This design was run with modified .lib files in place of the original ASAP7 PDK's. Gate delays, capacitances and power were changed (see the excerpt below), so these are not the results of the original ASAP7. The PDK's .lef, .gds and wire RC files are unchanged.

`config.mk`:
```
export PLATFORM = asap7
export DESIGN_NAME = instr_fetch_unit
export DESIGN_NICKNAME = d
export VERILOG_FILES = /design/src/rtl/instr_fetch_unit.sv
export SDC_FILE = /design/constraint.sdc
export NUM_CORES = 1
export LEC_CHECK = 0
export BC_NLDM_LIB_FILES = /design/modified/asap7sc7p5t_AO_RVT_FF_nldm_211120.lib /design/modified/asap7sc7p5t_INVBUF_RVT_FF_nldm_220122.lib /design/modified/asap7sc7p5t_OA_RVT_FF_nldm_211120.lib /design/modified/asap7sc7p5t_SIMPLE_RVT_FF_nldm_211120.lib /design/modified/asap7sc7p5t_SEQ_RVT_FF_nldm_220123.lib
export BUFFER_PORTS_ARGS = -buffer_cell BUFx4_ASAP7_75t_R
export CORE_UTILIZATION = 45
export CORNER = BC
export DETAILED_ROUTE_END_ITERATION = 10
export PLACE_DENSITY = 0.7
export SYNTH_ARGS = -nofsm -noshare
export SYNTH_HDL_FRONTEND = slang
export SYNTH_SLANG_ARGS = --single-unit
```
`constraint.sdc`:
```
# times in ps, capacitances in fF
create_clock -name clk -period 280 [get_ports clk]
set_input_delay 56 -clock clk [delete_from_list [all_inputs] [get_ports clk]]
set_output_delay 56 -clock clk [all_outputs]
set_load 5 [all_outputs]
```
`src/rtl/instr_fetch_unit.sv`:
```
// Instruction fetch unit: issues one word read per fetch over req/ack,
// loads the returned word into the IR under IRWre, flags misalign/timeout.
//
// Ports:
//   clk, reset            rising-edge clock, synchronous active-high reset
//   pc_addr               fetch address from the PC
//   fetch_start           fetch request (accepted in IDLE/ERR)
//   IRWre                 IR write enable from the control unit
//   mem_req, mem_addr     registered read request and address
//   mem_ack, mem_rdata    one-cycle ack with read data
//   ir                    instruction register
//   fetch_busy            state is REQ or HOLD
//   fetch_done            one-cycle pulse after ir is loaded
//   fetch_err, err_code   error flag and code (01 misaligned, 10 timeout)
module instr_fetch_unit #(
  parameter int AW      = 32,
  parameter int DW      = 32,
  parameter int TIMEOUT = 15
) (
  input  logic          clk,
  input  logic          reset,
  input  logic [AW-1:0] pc_addr,
  input  logic          fetch_start,
  input  logic          IRWre,
  output logic          mem_req,
  output logic [AW-1:0] mem_addr,
  input  logic          mem_ack,
  input  logic [DW-1:0] mem_rdata,
  output logic [DW-1:0] ir,
  output logic          fetch_busy,
  output logic          fetch_done,
  output logic          fetch_err,
  output logic [1:0]    err_code
);

  typedef enum logic [1:0] {
    IDLE = 2'd0,
    REQ  = 2'd1,
    HOLD = 2'd2,
    ERR  = 2'd3
  } state_t;

  localparam logic [7:0] CNT_LAST = 8'(TIMEOUT - 1);

  state_t        state, state_n;
  logic [7:0]    cnt, cnt_n;
  logic [DW-1:0] data_buf, buf_n;
  logic [DW-1:0] ir_n;
  logic [AW-1:0] addr_n;
  logic          req_n;
  logic          done_n;
  logic          err_n;
  logic [1:0]    code_n;

  assign fetch_busy = (state == REQ) || (state == HOLD);

  always_ff @(posedge clk) begin
    if (reset) begin
      state      <= IDLE;
      cnt        <= '0;
      data_buf   <= '0;
      ir         <= '0;
      mem_addr   <= '0;
      mem_req    <= 1'b0;
      fetch_done <= 1'b0;
      fetch_err  <= 1'b0;
      err_code   <= 2'b00;
    end else begin
      state      <= state_n;
      cnt        <= cnt_n;
      data_buf   <= buf_n;
      ir         <= ir_n;
      mem_addr   <= addr_n;
      mem_req    <= req_n;
      fetch_done <= done_n;
      fetch_err  <= err_n;
      err_code   <= code_n;
    end
  end

  always_comb begin
    state_n = state;
    cnt_n   = cnt;
    buf_n   = data_buf;
    ir_n    = ir;
    addr_n  = mem_addr;
    req_n   = mem_req;
    done_n  = 1'b0;
    err_n   = fetch_err;
    code_n  = err_code;
    unique case (state)
      IDLE, ERR: begin
        if (fetch_start) begin
          if (pc_addr[1:0] != 2'b00) begin
            state_n = ERR;
            err_n   = 1'b1;
            code_n  = 2'b01;
          end else begin
            state_n = REQ;
            addr_n  = pc_addr;
            req_n   = 1'b1;
            cnt_n   = '0;
            err_n   = 1'b0;
            code_n  = 2'b00;
          end
        end
      end
      REQ: begin
        // ack has priority over an expiring timeout
        if (mem_ack) begin
          req_n = 1'b0;
          if (IRWre) begin
            ir_n    = mem_rdata;
            done_n  = 1'b1;
            state_n = IDLE;
          end else begin
            buf_n   = mem_rdata;
            state_n = HOLD;
          end
        end else begin
          cnt_n = cnt + 8'd1;
          if (cnt == CNT_LAST) begin
            req_n   = 1'b0;
            state_n = ERR;
            err_n   = 1'b1;
            code_n  = 2'b10;
          end
        end
      end
      HOLD: begin
        if (IRWre) begin
          ir_n    = data_buf;
          done_n  = 1'b1;
          state_n = IDLE;
        end
      end
      default: state_n = IDLE;
    endcase
  end

endmodule
```
`asap7_excerpts/config.mk`:
```
# Some lines of asap7/config.mk
# The design's config.mk overrides what is set with ?=.
export DONT_USE_CELLS          = *x1p*_ASAP7* *xp*_ASAP7*
export DONT_USE_CELLS          += SDF* ICG*
export PLACE_DENSITY ?= 0.60
export MIN_ROUTING_LAYER       ?= M2
export MIN_CLK_ROUTING_LAYER   ?= M4
export MAX_ROUTING_LAYER       ?= M7
```
`asap7_excerpts/tech.lef`:
```
# Some lines of asap7/lef/asap7_tech_1x_201209.lef
LAYER M1
  TYPE ROUTING ;
  DIRECTION VERTICAL ;
  PITCH 0.036 ;
  WIDTH 0.018 ;
END M1
LAYER M2
  TYPE ROUTING ;
  DIRECTION HORIZONTAL ;
  WIDTH 0.018 ;
  PITCH 0.045 0.036 ;
END M2
LAYER M3
  TYPE ROUTING ;
  DIRECTION VERTICAL ;
  PITCH 0.036 ;
  WIDTH 0.018 ;
END M3
LAYER M4
  TYPE ROUTING ;
  DIRECTION HORIZONTAL ;
  PITCH 0.048 ;
  WIDTH 0.024 ;
END M4
LAYER M5
  TYPE ROUTING ;
  DIRECTION VERTICAL ;
  PITCH 0.048 ;
  WIDTH 0.024 ;
END M5
LAYER M6
  TYPE ROUTING ;
  DIRECTION HORIZONTAL ;
  PITCH 0.064 ;
  WIDTH 0.032 ;
END M6
LAYER M7
  TYPE ROUTING ;
  DIRECTION VERTICAL ;
  PITCH 0.064 ;
  WIDTH 0.032 ;
  TYPE ROUTING ;
  DIRECTION VERTICAL ;
END M7
# Some lines of asap7/lef/asap7sc7p5t_28_R_1x_220121a.lef
SITE asap7sc7p5t
  CLASS CORE ;
  SIZE 0.054 BY 0.270 ;
END asap7sc7p5t
```
`asap7_excerpts/setRC.tcl`:
```
# Some lines of asap7/setRC.tcl
# kohm/um and fF/um, for estimates until the routed wires are extracted.
set_layer_rc -layer M2 -resistance 4.62311E-02 -capacitance 1.84542E-01
set_layer_rc -layer M3 -resistance 3.63251E-02 -capacitance 1.53955E-01
set_layer_rc -layer M4 -resistance 2.03083E-02 -capacitance 1.89434E-01
set_layer_rc -layer M5 -resistance 1.93005E-02 -capacitance 1.71593E-01
set_layer_rc -layer M6 -resistance 1.18619E-02 -capacitance 1.76146E-01
set_layer_rc -layer M7 -resistance 1.25311E-02 -capacitance 1.47030E-01
set_wire_rc -signal -resistance 3.23151E-02 -capacitance 1.73323E-01
set_wire_rc -clock -resistance 5.13971E-02 -capacitance 1.44549E-01
```
`asap7_excerpts/modified/cells.lib`:
```
/* Modified .lib (not the original ASAP7 values) */
/* An excerpt, not the whole library; the values are the modified ones that the flow read. It holds,
   for a selection of cell families, the type with the most instances after synthesis of run 1. Some
   cells of the worst setup path after synthesis of run 1 are included. Delay tables are given for
   some arcs of that path, cut to the rows and columns near its slews and loads. Where several
   tables fit an arc's edges, the slowest sets its delay; tables that set no delay on this path are
   left out. The other tables are samples, cut to their first index points. All files have the units
   and conditions of the first. Other cells, attributes and tables are omitted. */
/* /design/modified/asap7sc7p5t_AO_RVT_FF_nldm_211120.lib (modified) */
library (asap7sc7p5t_AO_RVT_FF_nldm_211120) {
  delay_model : table_lookup;
  capacitive_load_unit (1,ff);
  leakage_power_unit : "1pW";
  time_unit : "1ps";
  voltage_unit : "1V";
  input_threshold_pct_fall : 50;
  input_threshold_pct_rise : 50;
  nom_voltage : 0.77;
  output_threshold_pct_fall : 50;
  output_threshold_pct_rise : 50;
  slew_lower_threshold_pct_fall : 10;
  slew_lower_threshold_pct_rise : 10;
  slew_upper_threshold_pct_fall : 90;
  slew_upper_threshold_pct_rise : 90;
  lu_table_template (delay_template_7x7_x1) {
    variable_1 : input_net_transition;
    variable_2 : total_output_net_capacitance;
  }
  cell (AOI211x1_ASAP7_75t_R) {
    area : 0.17496;
    leakage_power () {
      value : 62.2533;
    }
    pin (Y) {
      direction : output;
      function : "(!A1 * !B * !C) + (!A2 * !B * !C)";
      timing () {
        related_pin : "A1";
        timing_sense : negative_unate;
        timing_type : combinational;
        cell_rise (delay_template_7x7_x1) {
          index_1 ("5, 10");
          index_2 ("0.72, 1.44, 2.88");
          values ( \
            "12.6109, 16.2206, 23.3694", \
            "13.9874, 17.6136, 24.7739" \
          );
        }
      }
    }
    pin (A1) {
      direction : input;
      capacitance : 1.00735;
    }
    pin (A2) {
      direction : input;
      capacitance : 1.0967;
    }
    pin (B) {
      direction : input;
      capacitance : 1.07258;
    }
    pin (C) {
      direction : input;
      capacitance : 1.16565;
    }
  }
}
/* /design/modified/asap7sc7p5t_INVBUF_RVT_FF_nldm_220122.lib (modified) */
library (asap7sc7p5t_INVBUF_RVT_FF_nldm_211120) {
  lu_table_template (delay_template_7x7_x1) {
    variable_1 : input_net_transition;
    variable_2 : total_output_net_capacitance;
  }
  cell (BUFx2_ASAP7_75t_R) {
    area : 0.0729;
    leakage_power () {
      value : 65.2339;
    }
    pin (Y) {
      direction : output;
      function : "A";
      timing () {
        related_pin : "A";
        timing_sense : positive_unate;
        timing_type : combinational;
        cell_fall (delay_template_7x7_x1) {
          index_1 ("5, 10, 20, 40");
          index_2 ("5.76, 11.52");
          values ( \
            "20.1978, 27.4175", \
            "21.8726, 29.09", \
            "25.135, 32.3086", \
            "30.3487, 37.6165" \
          );
        }
      }
    }
    pin (A) {
      direction : input;
      capacitance : 0.69245;
    }
  }
  cell (INVx1_ASAP7_75t_R) {
    area : 0.04374;
    leakage_power () {
      value : 29.0284;
    }
    pin (Y) {
      direction : output;
      function : "!A";
    }
    pin (A) {
      direction : input;
      capacitance : 0.881994;
    }
  }
  cell (INVx2_ASAP7_75t_R) {
    area : 0.05832;
    pin (Y) {
      direction : output;
      function : "!A";
      timing () {
        related_pin : "A";
        timing_sense : negative_unate;
        timing_type : combinational;
        cell_rise (delay_template_7x7_x1) {
          index_1 ("40, 80");
          index_2 ("2.88, 5.76");
          values ( \
            "19.885, 28.1429", \
            "26.8184, 37.816" \
          );
        }
      }
    }
    pin (A) {
      direction : input;
      capacitance : 1.70338;
    }
  }
}
/* /design/modified/asap7sc7p5t_OA_RVT_FF_nldm_211120.lib (modified) */
library (asap7sc7p5t_OA_RVT_FF_nldm_211120) {
  lu_table_template (delay_template_7x7_x1) {
    variable_1 : input_net_transition;
    variable_2 : total_output_net_capacitance;
  }
  power_lut_template (power_template_7x7_x1) {
    variable_1 : input_transition_time;
    variable_2 : total_output_net_capacitance;
  }
  cell (OA211x2_ASAP7_75t_R) {
    area : 0.11664;
    leakage_power () {
      value : 99.9817;
    }
    pin (Y) {
      direction : output;
      function : "(A1 * B * C) + (A2 * B * C)";
      timing () {
        related_pin : "B";
        timing_sense : positive_unate;
        timing_type : combinational;
        when : "(A1 * !A2 * C)";
        cell_rise (delay_template_7x7_x1) {
          index_1 ("10, 20, 40");
          index_2 ("1.44, 2.88, 5.76");
          values ( \
            "25.6257, 29.1305, 34.9607", \
            "28.2306, 31.736, 37.5612", \
            "32.3062, 35.8415, 41.7436" \
          );
        }
      }
      internal_power () {
        related_pin : "C";
        when : "(!A1 * A2 * B)";
        rise_power (power_template_7x7_x1) {
          index_1 ("5, 10");
          index_2 ("1.44, 2.88");
          values ( \
            "0.24429, 0.250676", \
            "0.242024, 0.248194" \
          );
        }
      }
    }
    pin (A1) {
      direction : input;
      capacitance : 0.573636;
    }
    pin (A2) {
      direction : input;
      capacitance : 0.604644;
    }
    pin (B) {
      direction : input;
      capacitance : 0.463238;
    }
    pin (C) {
      direction : input;
      capacitance : 0.474097;
    }
  }
}
/* /design/modified/asap7sc7p5t_SIMPLE_RVT_FF_nldm_211120.lib (modified) */
library (asap7sc7p5t_SIMPLE_RVT_FF_nldm_250407) {
  lu_table_template (delay_template_7x7) {
    variable_1 : input_net_transition;
    variable_2 : total_output_net_capacitance;
  }
  power_lut_template (power_template_7x7) {
    variable_1 : input_transition_time;
    variable_2 : total_output_net_capacitance;
  }
  cell (AND2x2_ASAP7_75t_R) {
    area : 0.08748;
    cell_leakage_power : 58.4893;
    leakage_power () {
      value : 58.4893;
    }
    pin (Y) {
      direction : output;
      function : "(A * B)";
      timing () {
        related_pin : "A";
        timing_sense : positive_unate;
        timing_type : combinational;
        cell_rise (delay_template_7x7) {
          index_1 ("5, 10, 20");
          index_2 ("1.44, 2.88, 5.76");
          values ( \
            "14.22, 16.6549, 20.8551", \
            "15.1692, 17.6017, 21.7964", \
            "16.8631, 19.3085, 23.5156" \
          );
        }
      }
    }
    pin (A) {
      direction : input;
      capacitance : 0.554216;
    }
    pin (B) {
      direction : input;
      capacitance : 0.565471;
    }
  }
  cell (NAND2x1_ASAP7_75t_R) {
    area : 0.08748;
    cell_leakage_power : 79.5949;
    leakage_power () {
      value : 79.5949;
    }
    pin (Y) {
      direction : output;
      function : "(!A) + (!B)";
      timing () {
        related_pin : "B";
        timing_sense : negative_unate;
        timing_type : combinational;
        cell_rise (delay_template_7x7) {
          index_1 ("20, 40");
          index_2 ("0.72, 1.44");
          values ( \
            "9.04158, 11.556", \
            "11.9967, 15.291" \
          );
        }
        cell_fall (delay_template_7x7) {
          index_1 ("10, 20, 40, 80");
          index_2 ("0.72, 1.44, 2.88, 5.76");
          values ( \
            "5.59314, 7.24216, 9.95976, 15.2234", \
            "6.77382, 8.9628, 12.4414, 17.9778", \
            "8.11247, 11.0501, 15.6515, 22.8317", \
            "9.44316, 13.2383, 19.4099, 29.0146" \
          );
        }
      }
      internal_power () {
        related_pin : "B";
        rise_power (power_template_7x7) {
          index_1 ("5, 10, 20");
          index_2 ("0.72, 1.44");
          values ( \
            "0.269352, 0.294488", \
            "0.245665, 0.267473", \
            "0.237291, 0.250337" \
          );
        }
      }
    }
    pin (A) {
      direction : input;
      capacitance : 1.10056;
    }
    pin (B) {
      direction : input;
      capacitance : 1.10216;
    }
  }
  cell (NOR2x1_ASAP7_75t_R) {
    area : 0.08748;
    cell_leakage_power : 33.9459;
    leakage_power () {
      value : 33.9459;
    }
    pin (Y) {
      direction : output;
      function : "(!A * !B)";
      timing () {
        related_pin : "A";
        timing_sense : negative_unate;
        timing_type : combinational;
        cell_rise (delay_template_7x7) {
          index_1 ("5, 10");
          index_2 ("0.72, 1.44");
          values ( \
            "6.6585, 8.51233", \
            "7.85451, 9.76751" \
          );
        }
      }
    }
    pin (A) {
      direction : input;
      capacitance : 1.26375;
    }
    pin (B) {
      direction : input;
      capacitance : 1.28086;
    }
  }
  cell (OR3x1_ASAP7_75t_R) {
    area : 0.08748;
    cell_leakage_power : 56.7892;
    leakage_power () {
      value : 56.7892;
    }
    pin (Y) {
      direction : output;
      function : "(A) + (B) + (C)";
      timing () {
        related_pin : "C";
        timing_sense : positive_unate;
        timing_type : combinational;
        cell_fall (delay_template_7x7) {
          index_1 ("5, 10, 20, 40");
          index_2 ("0.72, 1.44, 2.88");
          values ( \
            "23.6977, 26.7782, 31.8894", \
            "24.759, 27.8383, 32.9482", \
            "26.8022, 29.8674, 34.9796", \
            "29.8636, 33.0299, 38.2897" \
          );
        }
      }
    }
    pin (A) {
      direction : input;
      capacitance : 0.679843;
    }
    pin (B) {
      direction : input;
      capacitance : 0.637714;
    }
    pin (C) {
      direction : input;
      capacitance : 0.672119;
    }
  }
  cell (XOR2x2_ASAP7_75t_R) {
    area : 0.16038;
    cell_leakage_power : 135.639;
    leakage_power () {
      value : 135.639;
    }
    pin (Y) {
      direction : output;
      function : "(A * !B) + (!A * B)";
      timing () {
        related_pin : "A";
        timing_sense : non_unate;
        timing_type : combinational;
        cell_rise (delay_template_7x7) {
          index_1 ("5, 10");
          index_2 ("1.44, 2.88");
          values ( \
            "25.3486, 28.1855", \
            "26.9587, 29.8002" \
          );
        }
      }
    }
    pin (A) {
      direction : input;
      capacitance : 1.00578;
    }
    pin (B) {
      direction : input;
      capacitance : 1.09256;
    }
  }
}
/* /design/modified/asap7sc7p5t_SEQ_RVT_FF_nldm_220123.lib (modified) */
library (asap7sc7p5t_SEQ_RVT_FF_nldm_220123) {
  lu_table_template (delay_template_7x7) {
    variable_1 : input_net_transition;
    variable_2 : total_output_net_capacitance;
  }
  power_lut_template (passive_power_template_7x1) {
    variable_1 : input_transition_time;
  }
  cell (DFFHQNx1_ASAP7_75t_R) {
    area : 0.2916;
    leakage_power () {
      value : 143.163;
    }
    pin (QN) {
      direction : output;
      function : "IQN";
      timing () {
        related_pin : "CLK";
        timing_sense : non_unate;
        timing_type : rising_edge;
        cell_fall (delay_template_7x7) {
          index_1 ("5, 10");
          index_2 ("5.76, 11.52");
          values ( \
            "53.9553, 69.7673", \
            "55.5908, 71.3871" \
          );
        }
      }
    }
    pin (CLK) {
      direction : input;
      capacitance : 0.647292;
      internal_power () {
        when : "(!D * !QN)";
        fall_power (passive_power_template_7x1) {
          index_1 ("5, 10, 20");
          values ( \
            "0.781034, 0.774729, 0.769118" \
          );
        }
      }
    }
    pin (D) {
      direction : input;
      capacitance : 0.770474;
    }
    ff (IQN,IQNN) {
      clocked_on : "CLK";
      next_state : "!D";
    }
  }
}
```
The following results are with the modified .lib, not the original.
The excerpt's cells in the synthesized netlist of run 1
instances and area
  cell type         count  total area (µm²)
  DFFHQNx1          111    32.368
  NAND2x1           102    8.923
  OA211x2           96     11.197
  INVx1             76     3.324
  BUFx2             34     2.479
  AOI211x1          33     5.774
  AND2x2            8      0.700
  OR3x1             6      0.525
  NOR2x1            3      0.262
  XOR2x2            2      0.321
  INVx2             2      0.117
  other types (15)  50     5.074
  total             523    71.063

Worst setup path after synthesis of run 1, arc by arc
Ideal clock, no wire load.

start of the path
  path type = flip-flop to flip-flop
  clock arrival at the launching flip-flop = 0.0 ps

arc by arc
  cell type  pins     transitions  input slew (ps)  fanout  load capacitance (fF)  arc delay (ps)
  DFFHQNx1   CLK->QN  rise->fall   0.0              7       6.23                   53.6
  INVx2      A->Y     fall->rise   43.2             7       5.00                   26.7
  NAND2x1    B->Y     rise->fall   32.9             4       2.78                   14.2
  OR3x1      C->Y     fall->fall   18.8             1       0.69                   26.4
  BUFx2      A->Y     fall->fall   10.2             10      8.56                   25.4
  BUFx2      A->Y     fall->fall   25.0             10      11.02                  33.0
  NAND2x1    B->Y     fall->rise   31.4             1       0.46                   9.7
  OA211x2    B->Y     rise->rise   10.5             1       0.77                   24.1

at the end point
  data arrival time = 213.2 ps
  data required time = 263.5 ps
  setup slack = 50.3 ps

The following results are with the modified .lib, not the original.
==> summary.md, run 1 <==
| Metric | Value |
|---|---|
| Outcome | complete, no violations |
| Unrepaired setup endpoints after global routing | no |
| DRC violation count after routing | 0 |
| Max-slew violation count | 0 |
| Clock root buffer master | BUFx4_ASAP7_75t_R |
| Post-Route WL | 1460 um |
| CP Class | reg2reg |
| Number of post-CTS setup repair buffers | 0 |
| Number of global-route vias before repair | 4903 |
| Wire length of the first global-routing pass | 2340 um |
| CTS buffer count | 9 |
| Reported leakage power | 49.2 nW |
| Proportion of layout cells with a drive suffix above 1 | 45.1% |
| Total grt overflow | 0 |
| Req. time, crit path | 326 ps |
| Horizontal die dimension | 14.6 um |
| Startpoint type of the worst setup path | register |
| Iteration count of the initial detailed-routing pass | 4 |
| Number of levels in the clock H-tree | 3 |
| Time the worst path needs with I/O delays and setup | 247 ps |
| Ranking of synthesized cells by area | DFFHQNx1_ASAP7_75t_R, OA211x2_ASAP7_75t_R, NAND2x1_ASAP7_75t_R |
| Input/output buffers | 138 |
| Area enclosed by the die boundary | 212 um^2 |
| Detailed-route via count | 5050 |
| Number of failing setup endpoints in the final timing report | 0 |
| Worst path arrival time | 293 ps |
| Post-layout net count | 713 |
| Post-cts repair resize count | 0 |
| Final clock skew | 3.81 ps |
| Aggregate negative setup slack | 0 ps |
| Average instance area after synthesis | 0.136 um^2 |
| Total power density per cell area | 17200 nW/um^2 |
| Share of the yosys chip area belonging to registers | 45.5% |
| Crit path largest cell delay | 51 ps |
| Starting density of the core | 45.7% |
| Iter 0 DRT Violations | 173 |
| Relative slew slack | 66.6% |
| Routed len/inst | 1.96 um |
| Cts hold-fix bufs | 0 |
| HPWL after DPL | 1020 um |
| Post-synth top area share | 45.5% |
| Area leader, netlist | DFFHQNx1_ASAP7_75t_R |
| Placed inst area | 86.2 um^2 |
| Non-Filler Cell Area, Final | 88.0 um^2 |
| Count of cell types in the netlist | 26 |
| Vias per Instance | 6.82 |
| Max Clock Freq | 4050 MHz |
| Floorplan Core Area | 156 um^2 |
| Period utilization | 88.2% |
| Maximum clock path buffer count | 2 |
| Largest net degree at the start of global routing | 50 |
| Critical Path, Cell by Cell | BUFx3 > XOR2x2 > OR3x2 > BUFx6f > NAND2x1 > OA211x2 |
| Number of clock sinks | 111 |
| Post-synthesis sequential element count | 111 |
| Total track usage | 8.45% |
| Worst hold-check path type | in2reg |
| Final Wtd Congestion | 0.559 |
| Clock insertion delay at the later pin of the skew report | 55 ps |
| # IOs | 139 |
| Number of placement rows | 46 |
| Area growth from synthesis to layout | 23.8% |
| Capturing element type of the critical path | register |
| DIE HEIGHT | 14.6 um |
| Peak supply drop | 4920 uV |
| Number of max-capacitance violations reported | 0 |
| Slew of the pin with the lowest slew margin | 107 ps |
| Nets in the synthesized netlist | 592 |
| Ant diodes | 0 |
| Max FO, Critical Path | 49 |
| Most common cell after layout, fill and taps aside | BUFx4_ASAP7_75t_R |
| Clock-pin slew of the registers on the worst-case setup and hold paths | 30 ps |
| Count of mapped cells out of synthesis | 523 |
| TritonCTS clock tree | built |
| Final hold violation count | 0 |
| Warning count from the yosys run | 1 |
| Final antenna-violating net count | 0 |
| Mapped cell area | 71.1 um^2 |
| Worst reg2reg setup slack | 33 ps |
| Most frequent cells in the layout | BUFx4_ASAP7_75t_R, DFFHQNx1_ASAP7_75t_R, NAND2x1_ASAP7_75t_R, OA211x2_ASAP7_75t_R, INVx1_ASAP7_75t_R |
| CP max-delay cell | DFFHQNx1_ASAP7_75t_R |
[synth_stat cells]
library cell,n
AND2x2_ASAP7_75t_R,8
OAI21x1_ASAP7_75t_R,5
OR4x1_ASAP7_75t_R,1
AND2x4_ASAP7_75t_R,1
NOR2x1_ASAP7_75t_R,3
AOI21x1_ASAP7_75t_R,3
AO21x1_ASAP7_75t_R,8
AOI211x1_ASAP7_75t_R,33
OR5x1_ASAP7_75t_R,1
AND5x1_ASAP7_75t_R,1
BUFx3_ASAP7_75t_R,5
AO32x1_ASAP7_75t_R,1
OA211x2_ASAP7_75t_R,96
DFFHQNx1_ASAP7_75t_R,111
BUFx2_ASAP7_75t_R,34
OR3x1_ASAP7_75t_R,6
OR2x2_ASAP7_75t_R,4
OA21x2_ASAP7_75t_R,8
BUFx6f_ASAP7_75t_R,2
NAND2x1_ASAP7_75t_R,102
AND3x2_ASAP7_75t_R,1
AND3x1_ASAP7_75t_R,8
XOR2x2_ASAP7_75t_R,2
AO221x1_ASAP7_75t_R,1
INVx2_ASAP7_75t_R,2
INVx1_ASAP7_75t_R,76
[worst max-delay path, delay by kind of cell, from the launching register on]
kind	cells	cell delay (ps)
DFF	1	51
buffers and inverters	2	54
xor gates and xnor gates	1	27
and+or+nand+nor	2	57
AOI/OAI and AO/OA	1	26
[where the power goes]
part,internal [mW],total (mW),switching (mW)
Combinational,0.173,0.385,0.212
Clock,0.127,0.378,0.251
Sequential,0.716,0.752,0.0358
[routing by layer]
layer,wire length [um],vias to the layer above,GRT usage (%)
M1,-,2006,-
M2,551,2657,18.6
M3,667,316,15.8
M4,175,71,4.34
M5,62,0,2.72
M6,0,0,0
M7,0,-,0
[worst paths after layout]
check | startpoint | to | cells past startpoint
worst max-delay path | state[1]$_SDFFE_PP0P_ | mem_addr[20]$_SDFFE_PP0P_ | 6
worst min-delay path | pc_addr[18] | mem_addr[18]$_SDFFE_PP0P_ | 2
worst max register to register | state[1]$_SDFFE_PP0P_ | mem_addr[20]$_SDFFE_PP0P_ | 6
worst min register to register | fetch_err$_SDFFE_PP0P_ | fetch_err$_SDFFE_PP0P_ | 1
[kinds of logic after synthesis]
kind of cell	after synthesis	synth area share, %
compound gates	155	27.7
xor+xnor	2	0.451
buf+inv	119	9.36
flops	111	45.5
simple gates	136	16.9
[stage by stage]
step | utilization [%] | power (mW) | instances | hold WS, ps | setup slack, ps
after floorplan | - | 1.05 | 523 | 42.1 | 50.3
after global placement | 55.4 | 1.16 | 725 | 43.6 | 45.6
after detailed placement | 55.4 | 1.16 | 725 | 43.4 | 43.9
after CTS | 56.6 | 1.52 | 741 | 25.2 | 35.6
after global routing | 56.6 | 1.55 | 741 | 23.6 | 27.2
final | 56.6 | 1.52 | 741 | 26.7 | 32.9
[registers in the layout (all words and copies together), names as in the netlist]
name,count
data_buf,32
state,2
mem_req,1
fetch_done,1
cnt,8
ir,32
mem_addr,32
fetch_err,1
err_code,2
[cell type report]
class | instances | area, um^2
Fill cell | 817 | 67.6
Sequential cell | 111 | 32.4
Multi-Input combinational cell | 293 | 32.1
Timing Repair Buffer | 151 | 15.5
Inverter | 78 | 3.46
Tap cell | 92 | 2.68
Clock buffer | 10 | 1.36
Clock inverter | 6 | 0.496
(Power assumes the default switching activity.)
==> run 2, diff against run 1 <==
Settings changed: REMOVE_ABC_BUFFERS from default to 1.
The following results are with the modified .lib, not the original.
==> summary.md, run 2 (synthesis gave the netlist of run 1 again) <==
| Metric | Value |
|---|---|
| Worst path arrival time | 292 ps |
| Max FO, Critical Path | 33 |
| Startpoint type of the worst setup path | register |
| Final hold violation count | 0 |
| Final Total Pwr | 1.54 mW |
| Relative slew slack | 55.1% |
| Post-layout net count | 712 |
| Number of failing setup endpoints in the final timing report | 0 |
| Area growth from synthesis to layout | 24.4% |
| Worst reg2reg setup slack | 31 ps |
| Max Clock Freq | 4020 MHz |
| Total grt overflow | 0 |
| M4 Routed Length | 112 um |
| Count of non-filler cells in the finished layout | 740 |
| Number of placement rows | 46 |
| Floorplan Core Area | 156 um^2 |
| Req. time, crit path | 323 ps |
| CTS buffer count | 9 |
| Clock insertion delay at the later pin of the skew report | 55 ps |
| Worst hold-check path type | in2reg |
| Clock-pin slew of the registers on the worst-case setup and hold paths | 26 ps |
| Number of global-route vias before repair | 5051 |
| Total track usage | 8.74% |
| CP Class | reg2reg |
| Number of clock sinks | 111 |
| Wire length on M3 | 718 um |
| Wire length of the first global-routing pass | 2410 um |
| Capturing element type of the critical path | register |
| Total routed wire length on the M2 layer | 552 um |
| Reported leakage power | 49.3 nW |
| Setup WS pre-CTS | 39.5 ps |
| Detailed-route via count | 5010 |
| Iteration count of the initial detailed-routing pass | 4 |
| Peak supply drop | 4660 uV |
| Number of max-capacitance violations reported | 0 |
| Setup WS post-layout | 31.3 ps |
| Ant diodes | 0 |
| Final Wtd Congestion | 0.524 |
| Clock root buffer master | BUFx4_ASAP7_75t_R |
| Horizontal die dimension | 14.6 um |
| Starting density of the core | 45.7% |
| Largest registers | data_buf (32), ir (32), mem_addr (32) |
| Iter 0 DRT Violations | 154 |
| Proportion of layout cells with a drive suffix above 1 | 45.1% |
| Period utilization | 88.8% |
| Number of post-CTS setup repair buffers | 0 |
| Post-Route WL | 1480 um |
| Input/output buffers | 138 |
| Routed len/inst | 2.01 um |
| Time the worst path needs with I/O delays and setup | 249 ps |
| Most common cell after layout, fill and taps aside | BUFx4_ASAP7_75t_R |
| Area enclosed by the die boundary | 212 um^2 |
| Cts hold-fix bufs | 0 |
| Aggregate negative setup slack | 0 ps |
| # placed instances | 724 |
| Vias per Instance | 6.77 |
| Largest net degree at the start of global routing | 65 |
| # IOs | 139 |
| Post-cts repair resize count | 0 |
| TritonCTS clock tree | built |
| Unrepaired setup endpoints after global routing | no |
| Outcome | complete, no violations |
| Maximum clock path buffer count | 2 |
| Number of levels in the clock H-tree | 3 |
| Max-slew violation count | 0 |
| HPWL after DPL | 1040 um |
| Final antenna-violating net count | 0 |
| Slew of the pin with the lowest slew margin | 144 ps |
| Finished Core Util | 56.8% |
| DRC violation count after routing | 0 |
| Most frequent cells in the layout | BUFx4_ASAP7_75t_R, DFFHQNx1_ASAP7_75t_R, NAND2x1_ASAP7_75t_R, OA211x2_ASAP7_75t_R, INVx1_ASAP7_75t_R |
| Final clock skew | 4.24 ps |
| DIE HEIGHT | 14.6 um |
| Total power density per cell area | 17500 nW/um^2 |
==> run 2: cell count changes in the layout (fill, tap and decap cells not counted) <==
cell / delta
BUFx2_ASAP7_75t_R: +3
BUFx6f_ASAP7_75t_R: +1
BUFx24_ASAP7_75t_R: +1
BUFx4f_ASAP7_75t_R: +2
BUFx3_ASAP7_75t_R: -2
INVx5_ASAP7_75t_R: -2
INVx3_ASAP7_75t_R: -4
==> run 2: through the flow <==
stage	hold slack (ps)	instance area, um^2
finish	24.9	88.4
global route	23.4	88.4
CTS	24.2	88.4
detailed placement	44.0	86.1
global placement	43.7	86.1
floorplan	42.4	67.9
==> run 2: critical path: stages (launching register included) <==
cell	delay, ps
DFFHQNx1_ASAP7_75t_R	70
INVx2_ASAP7_75t_R	14
AND2x2_ASAP7_75t_R	20
OA21x2_ASAP7_75t_R	52
OA211x2_ASAP7_75t_R	59
AOI211x1_ASAP7_75t_R	17
==> run 2: power breakdown <==
group / leakage [nW] / internal [mW] / switching, mW
clock network: 1.43 / 0.173 / 0.231
registers: 17.3 / 0.716 / 0.0381
logic: 30.6 / 0.176 / 0.211
total: 49.3 / 1.06 / 0.480
==> run 2: area by class of cell <==
type	count	area (um^2)
fillers	804	67.2
flip-flops and latches	111	32.4
multi-input cells	293	32.1
repair buffers	150	15.5
inverters	78	3.46
well taps	92	2.68
clock buffers	16	2.25
==> run 2: path summary, 6_finish.rpt <==
path                                from                      to  cells after the start
hold reg to reg   fetch_err$_SDFFE_PP0P_  fetch_err$_SDFFE_PP0P_                      1
setup reg to reg   state[1]$_SDFFE_PP0P_     ir[17]$_SDFFE_PP0P_                      5
setup / recovery   state[1]$_SDFFE_PP0P_     ir[17]$_SDFFE_PP0P_                      5
hold / removal                     reset     ir[19]$_SDFFE_PP0P_                      2
==> run 2: layer usage <==
metal	GRT usage, %	share of wire [%]
M7	0	0
M6	0	0
M5	4.33	6.8
M4	2.85	7.5
M3	17.5	48
M2	18.0	37
==> run 3, diff against run 2 <==
Settings changed: MAX_ROUTING_LAYER from default to M5, TNS_END_PERCENT from default to 100.
Clock period 280 ps to 230 ps, I/O delays scaled along.
The following results are with the modified .lib, not the original.
==> summary.md, run 3 (synthesis gave the netlist of run 1 again) <==
| Metric | Value |
|---|---|
| Outcome | complete, but fails checks |
| Violated checks | setup timing |
| Setup WS post-layout | -0.994 ps |
| Switching Fraction | 33.3% |
| DIE HEIGHT | 14.6 um |
| Clock-pin slew of the registers on the worst-case setup and hold paths | 28 ps |
| Peak supply drop | 4400 uV |
| Post-Route WL | 1490 um |
| Period utilization | 100% |
| Starting density of the core | 45.7% |
| Reported leakage power | 50.4 nW |
| Maximum clock path buffer count | 2 |
| Total track usage | 11.3% |
| Final Wtd Congestion | 0.597 |
| Finished Core Util | 57.3% |
| Iter 0 DRT Violations | 186 |
| Input/output buffers | 138 |
| Floorplan Core Area | 156 um^2 |
| Max-slew violation count | 0 |
| Psw | 597 uW |
| Number of levels in the clock H-tree | 3 |
| Max FO, Critical Path | 33 |
| Cts hold-fix bufs | 0 |
| Routed len/inst | 1.98 um |
| Time the worst path needs with I/O delays and setup | 231 ps |
| Clock root buffer master | BUFx4_ASAP7_75t_R |
| Vias per Instance | 6.69 |
| Worst path arrival time | 274 ps |
| Worst reg2reg setup slack | -1 ps |
| CTS buffer count | 9 |
| Number of placement rows | 46 |
| Largest net degree at the start of global routing | 52 |
| TritonCTS clock tree | built |
| Number of clock sinks | 111 |
| Iteration count of the initial detailed-routing pass | 4 |
| Req. time, crit path | 273 ps |
| Number of failing setup endpoints in the final timing report | 10 |
| Wire length of the first global-routing pass | 2400 um |
| Startpoint type of the worst setup path | register |
| Clock share of power | 22.1% |
| DRC violation count after routing | 0 |
| Fraction of power consumed by combinational cells | 26.8% |
| Number of global-route vias before repair | 5125 |
| Final clock skew | 4.23 ps |
| Total grt overflow | 0 |
| Sequential cell fraction of total power | 51.1% |
| Area growth from synthesis to layout | 25.4% |
| Most common cell after layout, fill and taps aside | BUFx4_ASAP7_75t_R |
| Internal power | 1.20 mW |
| Number of max-capacitance violations reported | 0 |
| CP Class | reg2reg |
| Largest registers | data_buf (32), ir (32), mem_addr (32) |
| Horizontal die dimension | 14.6 um |
| Aggregate negative setup slack | -5.22 ps |
| Area enclosed by the die boundary | 212 um^2 |
| Relative slew slack | 70.4% |
| HPWL after DPL | 1070 um |
| # IOs | 139 |
| Ant diodes | 0 |
| Post-layout net count | 722 |
| Slew of the pin with the lowest slew margin | 94.8 ps |
| Detailed-route via count | 5020 |
| Proportion of layout cells with a drive suffix above 1 | 46.2% |
| Total power density per cell area | 20100 nW/um^2 |
| Final antenna-violating net count | 0 |
| Clock insertion delay at the later pin of the skew report | 55 ps |
| Capturing element type of the critical path | register |
| Fill cell count | 791 |
| Final hold violation count | 0 |
| Most frequent cells in the layout | BUFx4_ASAP7_75t_R, DFFHQNx1_ASAP7_75t_R, NAND2x1_ASAP7_75t_R, OA211x2_ASAP7_75t_R, INVx1_ASAP7_75t_R |
| Worst hold-check path type | in2reg |
| Max Clock Freq | 4330 MHz |
-- run 3: changes by cell type in the layout (fill, tap and decap cells not counted), sizes merged --
| cell | delta |
|---|---|
| BUF | +4 |
| CKINVDC | +1 |
| INV | +5 |
-- run 3: metal layers --
metal	vias to the layer above	wire length, um	part of all wire [%]	GRT usage, %
M5	0	102	6.9	4.37
M6	0	0	0	-
M2	2629	556	37	18.5
M3	253	731	49	17.4
M7	-	0	0	-
M4	114	97	6.5	2.33
M1	2024	-	-	-
-- run 3: critical path, stage by stage, from the launching register on --
cell	delay (ps)
DFFHQNx2_ASAP7_75t_R	53
BUFx6f_ASAP7_75t_R	18
BUFx3_ASAP7_75t_R	17
AND3x1_ASAP7_75t_R	16
OA21x2_ASAP7_75t_R	24
BUFx6f_ASAP7_75t_R	19
OA211x2_ASAP7_75t_R	45
AOI211x1_ASAP7_75t_R	15
-- run 3: area by class of cell --
class / instances / area, um^2 / share of cell area, %
timing repair buffer: 160 / 16.8 / 18.9
clock buffer: 10 / 0.991 / 1.11
tap: 92 / 2.68 / 3.01
sequential: 111 / 32.4 / 36.4
inverter: 78 / 3.46 / 3.88
clock inverter: 6 / 0.627 / 0.704
multi-input combinational: 293 / 32.1 / 36.1
-- run 3: worst paths after layout --
check,endpoint,startpoint,depth (start not counted)
hold / removal,mem_addr[11]$_SDFFE_PP0P_,pc_addr[11],2
setup reg to reg,ir[20]$_SDFFE_PP0P_,state[1]$_SDFFE_PP0P_,7
setup / recovery,ir[20]$_SDFFE_PP0P_,state[1]$_SDFFE_PP0P_,7
hold reg to reg,fetch_err$_SDFFE_PP0P_,fetch_err$_SDFFE_PP0P_,1
-- run 3: power by group through the flow --
stage | logic [mW] | registers [mW] | clock network [mW]
finish | 0.481 | 0.916 | 0.396
global route | 0.501 | 0.920 | 0.418
CTS | 0.479 | 0.917 | 0.400
detailed placement | 0.477 | 0.948 | 0
global placement | 0.473 | 0.947 | 0
floorplan | 0.337 | 0.946 | 0
-- run 3: per-stage QoR --
step / instance area (um^2) / power, mW / cells / hold WS [ps] / setup WS [ps]
after floorplan: 67.9 / 1.28 / 482 / 41.6 / -199
after global placement: 87.1 / 1.42 / 731 / 43.2 / 10.2
after detailed placement: 87.1 / 1.42 / 731 / 44.2 / 9.13
after CTS: 88.8 / 1.80 / 747 / 17.0 / 7.60
after global routing: 89.1 / 1.84 / 750 / 15.2 / -0.704
final: 89.1 / 1.79 / 750 / 18.3 / -0.994
-- run 3: repair_timing --
| action | in CTS | in global routing |
|---|---|---|
| endpoints found under the setup margin | 0 | 23 |
| resized for setup | 0 | 2 |
| setup buffers | 0 | 3 |
